`src/rtl/uart_pkg.sv`:
```
// UART transmit shared types and helpers.
// Frame state encoding, data-length encoding and parity helper.
package uart_pkg;

    typedef enum logic [2:0] {
        IDLE,
        FETCH,
        LOAD,
        START,
        DATA,
        PARITY,
        STOP
    } tx_state_e;

    typedef enum logic [1:0] {
        DB5,
        DB6,
        DB7,
        DB8
    } data_bits_e;

    localparam int BYTE_W = 8;

    function automatic logic [3:0] data_bit_count(data_bits_e db);
        return 4'd5 + {2'b00, db};
    endfunction

    function automatic logic [BYTE_W-1:0] data_mask(data_bits_e db);
        return 8'hFF >> (4'd8 - data_bit_count(db));
    endfunction

    function automatic logic frame_parity(
        logic [BYTE_W-1:0] d,
        data_bits_e        db,
        logic              odd
    );
        return (^(d & data_mask(db))) ^ odd;
    endfunction

endpackage

```
`src/rtl/uart_baud_gen.sv`:
```
// Bit-period timer for the UART transmitter.
// Divisor is captured on load; bit_end marks the last clk of each bit.
module uart_baud_gen
    import uart_pkg::*;
#(
    parameter int DIV_WIDTH = 16
) (
    input  logic                 clk,
    input  logic                 rst_n,
    input  logic                 load,
    input  logic [DIV_WIDTH-1:0] div_in,
    input  logic                 run,
    output logic                 bit_end
);

    logic [DIV_WIDTH-1:0] div_q;
    logic [DIV_WIDTH-1:0] cnt;

    assign bit_end = run && (cnt == div_q);

    // Hold the divisor for the whole frame.
    always_ff @(posedge clk or negedge rst_n) begin
        if (!rst_n) begin
            div_q <= '0;
        end else if (load) begin
            div_q <= div_in;
        end
    end

    // Count clks within a bit; restart at each bit end so it never wraps.
    always_ff @(posedge clk or negedge rst_n) begin
        if (!rst_n) begin
            cnt <= '0;
        end else if (load || !run || bit_end) begin
            cnt <= '0;
        end else begin
            cnt <= cnt + 1'b1;
        end
    end

endmodule

```
`src/rtl/uart_tx_serializer.sv`:
```
// UART transmit serializer fed from the TX FIFO read port.
// Sends start, 5-8 data bits LSB first, optional parity, 1-2 stop bits.
module uart_tx_serializer
    import uart_pkg::*;
#(
    parameter int DATA_WIDTH = 8,
    parameter int DIV_WIDTH  = 16
) (
    input  logic                  clk,
    input  logic                  rst_n,
    input  logic                  tx_en,
    input  logic [DIV_WIDTH-1:0]  baud_div,
    input  logic [1:0]            cfg_data_bits,
    input  logic                  cfg_parity_en,
    input  logic                  cfg_parity_odd,
    input  logic                  cfg_stop2,
    output logic                  fifo_rd_en,
    input  logic [DATA_WIDTH-1:0] fifo_rd_data,
    input  logic                  fifo_rd_empty,
    output logic                  tx,
    output logic                  tx_busy,
    output logic                  tx_done
);

    tx_state_e         state;
    tx_state_e         state_nx;
    logic [BYTE_W-1:0] shreg;
    logic [2:0]        bit_cnt;
    data_bits_e        db_q;
    logic              par_en_q;
    logic              stop2_q;
    logic              par_bit_q;
    logic              tx_done_q;
    logic              bit_end;
    logic              run;
    logic              load;
    logic              last_data;
    logic              last_stop;
    data_bits_e        db_in;

    assign db_in     = data_bits_e'(cfg_data_bits);
    assign load      = (state == LOAD);
    assign run       = (state == START) || (state == DATA) ||
                       (state == PARITY) || (state == STOP);
    assign last_data = ({1'b0, bit_cnt} == (data_bit_count(db_q) - 4'd1));
    assign last_stop = (bit_cnt == {2'b00, stop2_q});
    assign tx_done   = tx_done_q;

    uart_baud_gen #(
        .DIV_WIDTH (DIV_WIDTH)
    ) u_baud (
        .clk     (clk),
        .rst_n   (rst_n),
        .load    (load),
        .div_in  (baud_div),
        .run     (run),
        .bit_end (bit_end)
    );

    // State register; reset aborts any frame and returns the line to idle.
    always_ff @(posedge clk or negedge rst_n) begin
        if (!rst_n) begin
            state <= IDLE;
        end else begin
            state <= state_nx;
        end
    end

    // Next state and state-decoded outputs.
    always_comb begin
        state_nx   = state;
        tx         = 1'b1;
        fifo_rd_en = 1'b0;
        tx_busy    = 1'b1;
        unique case (state)
            IDLE: begin
                tx_busy = 1'b0;
                if (tx_en && !fifo_rd_empty) begin
                    state_nx = FETCH;
                end
            end
            FETCH: begin
                fifo_rd_en = 1'b1;
                state_nx   = LOAD;
            end
            LOAD: begin
                state_nx = START;
            end
            START: begin
                tx = 1'b0;
                if (bit_end) begin
                    state_nx = DATA;
                end
            end
            DATA: begin
                tx = shreg[0];
                if (bit_end && last_data) begin
                    state_nx = par_en_q ? PARITY : STOP;
                end
            end
            PARITY: begin
                tx = par_bit_q;
                if (bit_end) begin
                    state_nx = STOP;
                end
            end
            STOP: begin
                if (bit_end && last_stop) begin
                    state_nx = IDLE;
                end
            end
            default: begin
                state_nx = IDLE;
            end
        endcase
    end

    // Frame datapath: capture byte and config, shift data, count bits.
    always_ff @(posedge clk or negedge rst_n) begin
        if (!rst_n) begin
            shreg     <= '0;
            bit_cnt   <= '0;
            db_q      <= DB5;
            par_en_q  <= 1'b0;
            stop2_q   <= 1'b0;
            par_bit_q <= 1'b0;
        end else if (load) begin
            shreg     <= fifo_rd_data[BYTE_W-1:0];
            bit_cnt   <= '0;
            db_q      <= db_in;
            par_en_q  <= cfg_parity_en;
            stop2_q   <= cfg_stop2;
            par_bit_q <= frame_parity(fifo_rd_data[BYTE_W-1:0],
                                      db_in, cfg_parity_odd);
        end else if (state == DATA && bit_end) begin
            shreg   <= shreg >> 1;
            bit_cnt <= last_data ? 3'd0 : bit_cnt + 3'd1;
        end else if (state == STOP && bit_end) begin
            bit_cnt <= bit_cnt + 3'd1;
        end
    end

    // One-cycle done pulse in the first idle cycle after the last stop bit.
    always_ff @(posedge clk or negedge rst_n) begin
        if (!rst_n) begin
            tx_done_q <= 1'b0;
        end else begin
            tx_done_q <= (state == STOP) && bit_end && last_stop;
        end
    end

endmodule

```
`config.mk`:
```
export PLATFORM = asap7
export DESIGN_NAME = uart_tx_serializer
export DESIGN_NICKNAME = d
export VERILOG_FILES = /design/src/rtl/uart_pkg.sv /design/src/rtl/uart_baud_gen.sv /design/src/rtl/uart_tx_serializer.sv
export SDC_FILE = /design/constraint.sdc
export NUM_CORES = 1
export LEC_CHECK = 0
export ABC_CLOCK_PERIOD_IN_PS = 305
export BUFFER_PORTS_ARGS = -buffer_cell BUFx2_ASAP7_75t_R
export CAP_MARGIN = 5
export CORE_MARGIN = 1
export CORE_UTILIZATION = 53
export CORNER = TC
export DETAILED_ROUTE_END_ITERATION = 10
export PLACE_DENSITY = 0.77
export SYNTH_ARGS = -nofsm -noshare
export SYNTH_HDL_FRONTEND = slang
export SYNTH_SLANG_ARGS = --single-unit
export TNS_END_PERCENT = 1
```
`constraint.sdc`:
```
# times in ps, capacitances in fF
create_clock -name clk -period 305 [get_ports clk]
set_clock_uncertainty 5 [all_clocks]
set_input_delay 45.75 -clock clk [delete_from_list [all_inputs] [get_ports clk]]
set_output_delay 45.75 -clock clk [all_outputs]
set_load 1 [all_outputs]
```
Word level (Yosys, flattened, before mapping)
Cells that the tools add are included.

Add/subtract/negate cells: 6. Equality and inequality tests: 14. Shifts and indexed selects: 1. Multiplexer cells: 17. Bitwise logic cells: 2. Reduce and logical (&&, ||, !) cells: 19.

Operators with widths (count): $mux W3 (9); $pmux W3 S7 (1); $add A16 B1 Y16 const B (1); $eq A16 B16 Y1 (1); $mux W16 (1); $mux W8 (2); $ne A2 B2 Y1 const B (5); $eq A3 B3 Y1 const B (3); $add A3 B2 Y4 const A (2); $and A8 B8 Y8 (1); $reduce_xor A8 Y1 (1); $shr A8 B4 Y8 const A (1); $logic_and A1 B1 Y1 (7); $eq A3 B2 Y1 const B (2); $logic_or A1 B1 Y1 (5); $reduce_and A5 Y1 (1); $eq A3 B4 Y1 (1); $sub A4 B1 Y4 const B (1); $sub A4 B4 Y4 const A (1); $add A3 B1 Y3 const B (1); $eq A3 B1 Y1 (1); $eq A3 B1 Y1 const B (1); $logic_not A3 Y1 (1); $pmux W1 S3 (1); 6 further kinds (8).

Bits in registers: 52. Input port bits: 33. Word-level logic and storage cells: 69.

Depth between registers and ports, before layout
Gate-level depths: netlist (run 1).

Depth after elaboration: 9. Gate-level depth with buffers: 7. Gate-level depth less buffers: 6.

By module
Synthesis (run 1) repeated with hierarchy kept, for this count alone.

Cells, all modules: 282. Area, all modules: 42.865 µm².

By module, submodules not included: uart_baud_gen (instances 1, cells each 141, area each 23.386 µm²); uart_tx_serializer (instances 1, cells each 141, area each 19.479 µm²).

Least setup slack after synthesis (run 1)
Ideal clock, no wire load.

Path kind: register -> register. From: register u_baud.cnt[0]. To: register u_baud.cnt[15]. Setup time: 18.5 ps. Arrival time: 316.9 ps. Setup slack: -35.5 ps. Stages on the path, launching flop included: 7. Path buffers: 0. Cells stage by stage: DFFASRHQNx1 > OR5x1 > OR5x1 > OR3x1 > OR2x2 > XOR2x2 > AND2x4.

Word-level cells in the longest chain between the ends: 4. Elaborated cells on any way between the ends: 5. Those cells by class: 1 x add/sub; 1 x eq/ne; 1 x mux; 2 x reduce/logical.

RTL lines: start: declaration (RTL line uart_baud_gen.sv:17) `logic [DIV_WIDTH-1:0] cnt;`; start signal: assignment (RTL line uart_baud_gen.sv:37) `cnt <= cnt + 1'b1;`; parallel branches: the longest is 3 deep, another holds $add A16 B1 Y16; $mux W16 (*) (RTL line uart_baud_gen.sv:34) `end else if (load || !run || bit_end) begin`.

Every way passes the cells marked *. A chain may end at the register's enable or synchronous reset.

Final worst setup path (run 1)
From: register u_baud.cnt[0]. To: register shreg[0].

Word-level cells in the longest chain between the ends: 4.

RTL lines: $eq A16 B16 Y1 (RTL line uart_baud_gen.sv:19) `assign bit_end = run && (cnt == div_q);`; $logic_and A1 B1 Y1 (RTL line uart_baud_gen.sv:19); $logic_and A1 B1 Y1 (RTL line uart_tx_serializer.sv:135) `end else if (state == DATA && bit_end) begin`; $reduce_bool A2 Y1 (no line); end signal: assignment (RTL line uart_tx_serializer.sv:128) `shreg <= fifo_rd_data[BYTE_W-1:0];`; end signal: assignment (RTL line uart_tx_serializer.sv:136) `shreg <= shreg >> 1;`; end: declaration (RTL line uart_tx_serializer.sv:27) `logic [BYTE_W-1:0] shreg;`.

Every way passes these cells.

==> qor.txt, run 1 <==
Status = finished with violations
Failing checks = setup timing
Worst r2r src = u_baud.cnt[0]$_DFF_PN0_
Hold_sp = fifo_rd_data[5]
Slowest stage delay, CP = 79 ps
Die area = 120 um2
Area contributors post-synth = DFFASRHQNx1 (46%), XNOR2x2 (9.4%), AND3x1 (4.7%)
Uppermost layer routed = M5
Final wirelength = 776 um
Placed Cells = 453
Reg clk slew, reported paths = 47 ps
CP max FO = 7
# IOs = 37
Worst hold path type = in2reg
# fillers = 383
Global-route wire length before repair = 1320 um
CTS Buffer Depth = 2
Synth warnings = 1
CTS sink cnt = 52
Final Hold Vio Count = 0
Crit Path Category = reg2reg
WL per Instance = 1.60 um
Register area share after synthesis = 0.464
Vias in the first global route = 2904
Hold depth = 3
Post-DR vias/cell = 6.27
Slowest-stage cell, CP = DFFASRHQNx1
Peak Freq = 3.18 GHz
Pre-CTS setup slack = -17.6 ps
RSZ-0062 raised after global routing = yes
Final GP Congestion = 0.571
Fin area = 54.5 um2
Row count = 32
R2R Path End = shreg[0]$_DFFE_PN0P_
FF-to-FF setup slack = -10 ps
DRT antenna net count = 0
Worst VDD drop = 6.88 mV
Synthesis-stage register bit count = 52
TritonCTS clock tree = built
Max-cap violations = 0
Netlist cell types = 27
Inserted Diodes = 0
Clock Tree Root = BUFx2
Input/output buffers = 36
Number of CTS-inserted buffers = 5
Post-Syn Instances = 279
Initial Util = 0.552
Endpoint, Worst Hold = shreg[5]$_DFFE_PN0P_
GRT Overall Usage = 0.0824
Adder-cell share of the synthesized area = 0
WL M3 = 388 um
Worst-Skew Late Latency = 58 ps
Simple-Gate Fraction of Synth Area = 0.250
Final net count = 454
Non-Filler Instances = 486
Routed wire length on M4 = 69 um
Total grt overflow = 0
Chip height = 11.0 um
Mapped cell area = 42.5 um2
Die Wd = 11.0 um
Register Area = 19.7 um2
Post-synth top area cell = DFFASRHQNx1
H-tree levels = 2
DR pass1 iterations = 4
Startpoint Class = flip-flop
M2 wire length = 295 um
DP HPWL = 574 um
Area taken by multi-input logic gates = 21.4 um2
Worst Path Arrival = 365 ps
CP Data Required Time = 355 ps
XOR/XNOR Fraction of Synth Area = 0.117
Final Max Tran Viols = 0
Ys async rst share = 1.00
DR DRC count = 0
Area growth from synthesis to layout = 28.3%
Finish-stage setup viols = 7
Relative max-transition margin = 0.592
Placed inst area = 51.6 um2
Critical-path cell list = XNOR2x2 -> AND4x1 -> AND5x2 -> BUFx3 -> NAND3x1 -> OR3x1 -> OA211x2
Compound-Gate Fraction of Synth Area = 0.130
Slew at the pin closest to its max-slew limit = 130 ps
R2R cell count = 7
Min cycle time layout = 315 ps
Share of layout cells above drive strength 1 = 0.410
Yosys top cell area share = 0.464
Largest net degree at the start of global routing = 37
Core footprint = 77.0 um2
Fin crit share = 1.03
Post-Syn Area per Cell = 0.152 um2
Largest family of logic cells by synthesized area = simple AND/OR/NAND/NOR gates
Crit end category = flip-flop
Worst setup margin = -9.56 ps
Synth Flop Type = DFFASRHQNx1
DR vias = 3047
Leakage = 39.1 nW
Iteration-0 DRC count of the detailed router = 80
Cell Pwr Density = 16500 nW/um2
-- per-stage QoR --
| stage | power, mW | hold WS, ps | setup TNS [ps] | utilization |
|---|---|---|---|---|
| 4_1_cts | 0.898 | 1.38 | -48.2 | 0.707 |
| 6_report | 0.899 | 1.06 | -50.1 | 0.708 |
| 3_3_place_gp | 0.783 | 65.2 | -51.6 | 0.670 |
| 3_5_place_dp | 0.791 | 65.5 | -113 | 0.670 |
| 5_1_grt | 0.933 | 0.370 | -147 | 0.708 |
| 2_1_floorplan | 0.709 | 19.6 | -69.6 | - |
-- synth_stat cells (6+ instances only) --
cell type,instances
XNOR2x2,25
OA211x2,6
AND2x2,12
OA21x2,9
NAND2x1,16
INVx1,15
BUFx2,13
AOI21x1,7
OR2x2,6
OR3x1,19
AND3x1,23
XOR2x2,6
DFFASRHQNx1,52
AO21x1,22
NOR2x1,22
-- power breakdown --
| part | switching (mW) | internal, mW | leakage [nW] | total, mW |
|---|---|---|---|---|
| combinational | 0.233 | 0.258 | 29.9 | 0.491 |
| sequential | 0.0502 | 0.262 | 8.46 | 0.312 |
| clock | 0.0638 | 0.0326 | 0.750 | 0.0964 |
-- state kept, by name, indices dropped and copies added (netlist names) --
name / flops
par_en_q: 1
state: 3
u_baud.div_q: 16
db_q: 2
stop2_q: 1
par_bit_q: 1
tx_done: 1
u_baud.cnt: 16
shreg: 8
bit_cnt: 3
-- cell type report --
type | instances | area share
clock buffers | 7 | 0.0112
clock inverters | 1 | 0.00161
inverters | 15 | 0.0123
multi-input cells | 198 | 0.392
flip-flops and latches | 52 | 0.362
well taps | 64 | 0.0342
tie cells | 52 | 0.0417
repair buffers | 97 | 0.145
-- cell usage in the layout, fill, tap and decap left out, drive strengths merged --
master       n
NOR3         2
BUF        104
AND3        23
XNOR2       25
AO22         1
AND2        13
OR2          6
XOR2         6
AND4         4
NOR2        22
AOI221       2
OA211        6
NAND2       16
AO21        22
AOI211       1
OAI21        4
AND5         3
DFFASRHQN   52
INV         16
OR5          3
TIEHI       52
OA21         9
OR4          3
OR3         19
NAND3        1
AOI21        7
-- worst max-delay path by stage --
stage | to | slack [ps] | startpoint
after floorplan | u_baud.cnt[15]$_DFF_PN0_ | -31 | u_baud.cnt[1]$_DFF_PN0_
after global placement | shreg[4]$_DFFE_PN0P_ | -10 | u_baud.cnt[0]$_DFF_PN0_
after detailed placement | shreg[3]$_DFFE_PN0P_ | -18 | u_baud.cnt[0]$_DFF_PN0_
after CTS | u_baud.cnt[15]$_DFF_PN0_ | -11 | u_baud.cnt[11]$_DFF_PN0_
after global routing | u_baud.cnt[15]$_DFF_PN0_ | -18 | u_baud.cnt[3]$_DFF_PN0_
final | shreg[0]$_DFFE_PN0P_ | -10 | u_baud.cnt[0]$_DFF_PN0_
-- repair_timing --
action,4_1_cts,5_1_grt
hold buffers,21,0
pin swaps,3,2
endpoints found under the hold margin,48,0
setup buffers,4,0
endpoints found under the setup margin,15,14
resized for setup,5,1
-- critical path, delay by kind of cell, from the launching register on --
| family | cells | cell delay [ps] |
|---|---|---|
| AND/OR/NAND/NOR | 4 | 130 |
| buffers and inverters | 1 | 24 |
| XOR/XNOR | 1 | 36 |
| flip-flops | 1 | 79 |
| AO/OA/AOI/OAI | 1 | 37 |
-- cells by family (layout without fill, tap and decap cells) --
logic type | count (synthesis) | after routing
DFF | 52 | 52
buffers and inverters | 28 | 120
AOI/OAI and AO/OA | 52 | 52
other | 1 | 52
xor gates and xnor gates | 31 | 31
and+or+nand+nor | 115 | 115
-- layer usage --
metal | GRT usage | up-vias
M1 | - | 1180
M2 | 0.195 | 1653
M3 | 0.162 | 188
M4 | 0.0226 | 26
M5 | 0.0235 | 0
M6 | 0 | 0
M7 | 0 | -
Power figures use the tool's default switching activity.
==> run 2: changes to the inputs <==
CORE_MARGIN = 1.2   (was 1)
==> qor.txt, run 2 (same netlist as run 1, synthesis figures left out) <==
Core footprint = 77.0 um2
Crit Path Category = reg2reg
Number of CTS-inserted buffers = 5
Reg power frac = 0.347
WL per Instance = 1.61 um
Final wirelength = 789 um
P_sw = 0.349 mW
Input/output buffers = 36
CP max FO = 7
Internal power = 0.546 mW
Total grt overflow = 0
Uppermost layer routed = M5
H-tree levels = 2
Top Registers = u_baud.cnt (16), u_baud.div_q (16), shreg (8)
DR vias = 3018
Sw frac = 0.390
Crit end category = flip-flop
DR DRC count = 0
Critical-path cell list = BUFx3 -> XNOR2x2 -> AND4x1 -> AND4x1 -> BUFx3 -> NAND3x2 -> OR3x1 -> OA211x2
Routed wire length on M4 = 80 um
Die area = 129 um2
Clock power share = 0.093
RSZ-0062 raised after global routing = yes
Worst VDD drop = 5.93 mV
CP Data Required Time = 358 ps
Area growth from synthesis to layout = 29.0%
Largest net degree at the start of global routing = 53
Reg clk slew, reported paths = 47 ps
Non-Filler Instances = 489
Final core utilization = 0.712
Hold_sp = cfg_data_bits[0]
Share of layout cells above drive strength 1 = 0.421
DP HPWL = 574 um
# IOs = 37
Final net count = 458
Worst r2r src = u_baud.cnt[4]$_DFF_PN0_
TritonCTS clock tree = built
CTS sink cnt = 52
Worst-Skew Late Latency = 58 ps
Fin crit share = 1.04
Startpoint Class = flip-flop
Worst Path Arrival = 369 ps
Final GP Congestion = 0.581
Slowest-stage cell, CP = DFFASRHQNx1
Leakage = 39.8 nW
Die Wd = 11.4 um
Clock Tree Root = BUFx2
GRT Overall Usage = 0.0788
Relative max-transition margin = 0.253
Iteration-0 DRC count of the detailed router = 79
Max-cap violations = 0
Final Max Tran Viols = 0
Cell Pwr Density = 16300 nW/um2
Inserted Diodes = 0
Critical path origin = u_baud.cnt[4]$_DFF_PN0_
Worst setup margin = -11.4 ps
DRT antenna net count = 0
Failing checks = setup timing
Vias in the first global route = 2939
Worst hold path type = in2reg
M2 wire length = 303 um
WL M3 = 375 um
Row count = 32
Post-DR vias/cell = 6.17
Chip height = 11.4 um
Pre-CTS setup slack = -15.6 ps
Slowest stage delay, CP = 70 ps
Final Hold Vio Count = 0
CTS Buffer Depth = 2
Status = finished with violations
Initial Util = 0.552
Commonest non-fill, non-tap cells in the layout = BUFx2 (59), DFFASRHQNx1 (52), TIEHIx1 (52)
Most common cell after layout, fill and taps aside = BUFx2
Comb pwr share = 0.560
DR pass1 iterations = 4
Global-route wire length before repair = 1320 um
Finish-stage setup viols = 10
Peak Freq = 3.16 GHz
Slew at the pin closest to its max-slew limit = 239 ps
Placed Cells = 460
Min cycle time layout = 316 ps
[run 2: worst paths after layout]
kind / end / slack, ps / cells after the start
setup / recovery: shreg[4]$_DFFE_PN0P_ / -11 / 8
hold / removal: db_q[0]$_DFFE_PN0P_ / 0.7 / 2
setup reg to reg: shreg[4]$_DFFE_PN0P_ / -11 / 8
hold reg to reg: par_bit_q$_DFFE_PN0P_ / 65 / 2
max in group asynchronous: u_baud.cnt[8]$_DFF_PN0_ / 221 / 1
min in group asynchronous: shreg[1]$_DFFE_PN0P_ / 13 / 1
[run 2: layer usage]
layer | GRT usage | up-vias
M5 | 0.0204 | 0
M7 | 0 | -
M1 | - | 1186
M6 | 0 | 0
M3 | 0.156 | 181
M2 | 0.190 | 1626
M4 | 0.0184 | 25
[run 2: final cells by class]
cell class / instances / area [um2]
inverters: 15 / 0.685
clock buffers: 5 / 0.365
well taps: 64 / 1.87
clock inverters: 2 / 0.146
tie cells: 52 / 2.27
fillers: 398 / 22.2
repair buffers: 101 / 8.22
multi-input cells: 198 / 21.5
flip-flops and latches: 52 / 19.7
[run 2: what timing repair did]
item / 4_1_cts / 5_1_grt
hold endpoints to repair: 19 / 0
resized for setup: 12 / 0
hold buffers: 19 / 0
setup buffers: 3 / 0
pin swaps: 12 / 6
setup endpoints to repair: 13 / 15
[run 2: worst max-delay path: cells and delay by family, from the launching register on]
family / cells / cell delay, ps
and+or+nand+nor: 4 / 119
xor gates and xnor gates: 1 / 29
DFF: 1 / 70
buffers and inverters: 2 / 51
AOI/OAI and AO/OA: 1 / 38
[run 2: stage by stage]
stage                     instance area (um2)  total power, mW  hold WS [ps]  setup TNS (ps)
final                                    54.8            0.894         0.670           -70.3
after global routing                     54.8            0.930         0.214            -136
after CTS                                54.8            0.895         0.312           -34.6
after detailed placement                 52.1            0.800          65.5           -62.8
after global placement                   52.1            0.792          65.3           -19.9
after floorplan                          44.7            0.709          19.6           -69.6
[run 2: power groups by stage]
| stage | combinational [mW] | clock, mW | sequential [mW] |
|---|---|---|---|
| detailed placement | 0.482 | 0 | 0.318 |
| global route | 0.525 | 0.0889 | 0.316 |
| finish | 0.501 | 0.0830 | 0.310 |
| CTS | 0.500 | 0.0840 | 0.312 |
| floorplan | 0.395 | 0 | 0.313 |
| global placement | 0.476 | 0 | 0.316 |
==> run 3: changes to the inputs <==
REMOVE_ABC_BUFFERS = 1   (was not set)
==> qor.txt, run 3 (same netlist as run 1, synthesis figures left out) <==
Status = finished with violations
Failing checks = setup timing
Reg power frac = 0.331
R2R cell count = 6
Finish-stage setup viols = 5
CTS Buffer Depth = 2
Fin crit share = 1.02
Area growth from synthesis to layout = 28.7%
Hold Worst Slack = 4.43 ps
Leakage = 39.1 nW
Chip height = 11.4 um
GRT Overall Usage = 0.0772
Non-Filler Instances = 482
Pre-CTS setup slack = -11.8 ps
Cell Pwr Density = 17000 nW/um2
WP buf/inv = 0
Worst VDD drop = 4.65 mV
H-tree levels = 2
Vias in the first global route = 2873
Min cycle time layout = 313 ps
DR vias = 3090
DP HPWL = 566 um
Internal power = 0.584 mW
CP max FO = 3
Crit Path Category = reg2reg
Sw frac = 0.373
Most common cell after layout, fill and taps aside = BUFx2
Top Registers = u_baud.cnt (16), u_baud.div_q (16), shreg (8)
DR pass1 iterations = 3
Final GP Congestion = 0.549
WL per Instance = 1.63 um
FF-to-FF setup slack = -8 ps
Fin area = 54.7 um2
WL M3 = 402 um
Core footprint = 77.0 um2
Critical-path cell list = OR5x1 -> OR5x1 -> OR3x1 -> OR2x2 -> XOR2x2 -> AND2x4
Clock Tree Root = BUFx2
CTS sink cnt = 52
Critical Path Most Common Cell = OR5x1
Crit end category = flip-flop
Largest net degree at the start of global routing = 53
Final wirelength = 785 um
CP Data Required Time = 345 ps
Placed Cells = 452
DR DRC count = 0
Final core utilization = 0.710
Setup TNS = -10.6 ps
Share of layout cells above drive strength 1 = 0.409
Placed inst area = 51.4 um2
Final Hold Vio Count = 0
Initial Util = 0.552
Post-DR vias/cell = 6.41
Slowest stage delay, CP = 75 ps
Die area = 129 um2
Slowest-stage cell, CP = DFFASRHQNx1
Iteration-0 DRC count of the detailed router = 75
Clock power share = 0.126
Number of CTS-inserted buffers = 5
Slew at the pin closest to its max-slew limit = 233 ps
Routed wire length on M4 = 73 um
Hold_sp = fifo_rd_data[7]
DRT antenna net count = 0
Input/output buffers = 36
Relative max-transition margin = 0.271
Row count = 32
Max-cap violations = 0
Worst path top cell family by delay = simple AND/OR/NAND/NOR gates
Endpoint, Worst Hold = shreg[7]$_DFFE_PN0P_
Inserted Diodes = 0
Global-route wire length before repair = 1290 um
Die Wd = 11.4 um
Total power = 0.931 mW
Final net count = 450
Total grt overflow = 0
P_sw = 0.347 mW
Peak Freq = 3.20 GHz
Worst-Skew Late Latency = 59 ps
R2R Path End = u_baud.cnt[15]$_DFF_PN0_
Reg clk slew, reported paths = 45 ps
Worst r2r src = u_baud.cnt[0]$_DFF_PN0_
RSZ-0062 raised after global routing = yes
Hold depth = 2
Commonest non-fill, non-tap cells in the layout = BUFx2 (59), DFFASRHQNx1 (52), TIEHIx1 (52)
TritonCTS clock tree = built
Worst setup margin = -7.51 ps
# IOs = 37
# fillers = 408
M2 wire length = 282 um
Startpoint Class = flip-flop
Final Max Tran Viols = 0
Worst hold path type = in2reg
Comb pwr share = 0.543
Worst Path Arrival = 352 ps
-- run 3: changes by cell type in the layout (fill, tap and decap cells not counted), moves of 2 or more --
| cell | delta |
|---|---|
| AND3x2 | -2 |
| AND3x4 | +2 |
| BUFx10 | +2 |
| BUFx3 | -8 |
| INVx3 | -2 |
-- run 3: power by group through the flow --
stage	Combinational (mW)	Sequential (mW)	Clock, mW
after floorplan	0.361	0.326	0
after global placement	0.472	0.316	0
after detailed placement	0.478	0.318	0
after CTS	0.497	0.308	0.118
after global routing	0.528	0.313	0.124
final	0.506	0.308	0.117
-- run 3: cell type report --
cell class              count  area (um2)  share of cell area
inverters                  15       0.671              0.0123
well taps                  64        1.87              0.0341
tie cells                  52        2.27              0.0416
multi-input cells         198        21.7               0.396
repair buffers             93        7.52               0.138
clock buffers               8       0.948              0.0173
flip-flops and latches     52        19.7               0.361
-- run 3: how the worst max path moves through the flow --
| stage | from | end | cells past startpoint | slack [ps] |
|---|---|---|---|---|
| floorplan | state[2]$_DFFE_PN0P_ | shreg[0]$_DFFE_PN0P_ | 4 | -71 |
| global placement | u_baud.cnt[1]$_DFF_PN0_ | shreg[1]$_DFFE_PN0P_ | 6 | -4 |
| detailed placement | u_baud.cnt[3]$_DFF_PN0_ | shreg[3]$_DFFE_PN0P_ | 6 | -12 |
| CTS | u_baud.cnt[11]$_DFF_PN0_ | u_baud.cnt[15]$_DFF_PN0_ | 7 | -6 |
| global route | u_baud.cnt[0]$_DFF_PN0_ | u_baud.cnt[15]$_DFF_PN0_ | 6 | -13 |
| finish | u_baud.cnt[0]$_DFF_PN0_ | u_baud.cnt[15]$_DFF_PN0_ | 6 | -8 |
-- run 3: worst register-to-register path: stages, from the launching register on --
cell and delay, ps:
DFFASRHQNx1 75, OR5x1 57, OR5x1 49, OR3x1 36
OR2x2 27, XOR2x2 34, AND2x4 18
-- run 3: per-layer routing --
| layer | GRT usage | vias to the layer above | share of wire |
|---|---|---|---|
| M7 | 0 | - | 0 |
| M6 | 0 | 0 | 0 |
| M5 | 0.0197 | 0 | 0.034 |
| M4 | 0.0184 | 32 | 0.093 |
| M3 | 0.161 | 186 | 0.51 |
| M2 | 0.177 | 1700 | 0.36 |
| M1 | - | 1172 | - |
-- run 3: repair_timing --
item | in CTS | in global routing
resized for setup | 6 | 6
endpoints found under the setup margin | 14 | 12
hold buffers | 18 | 1
setup buffers | 3 | 0
pin swaps | 5 | 6
hold endpoints to repair | 18 | 1
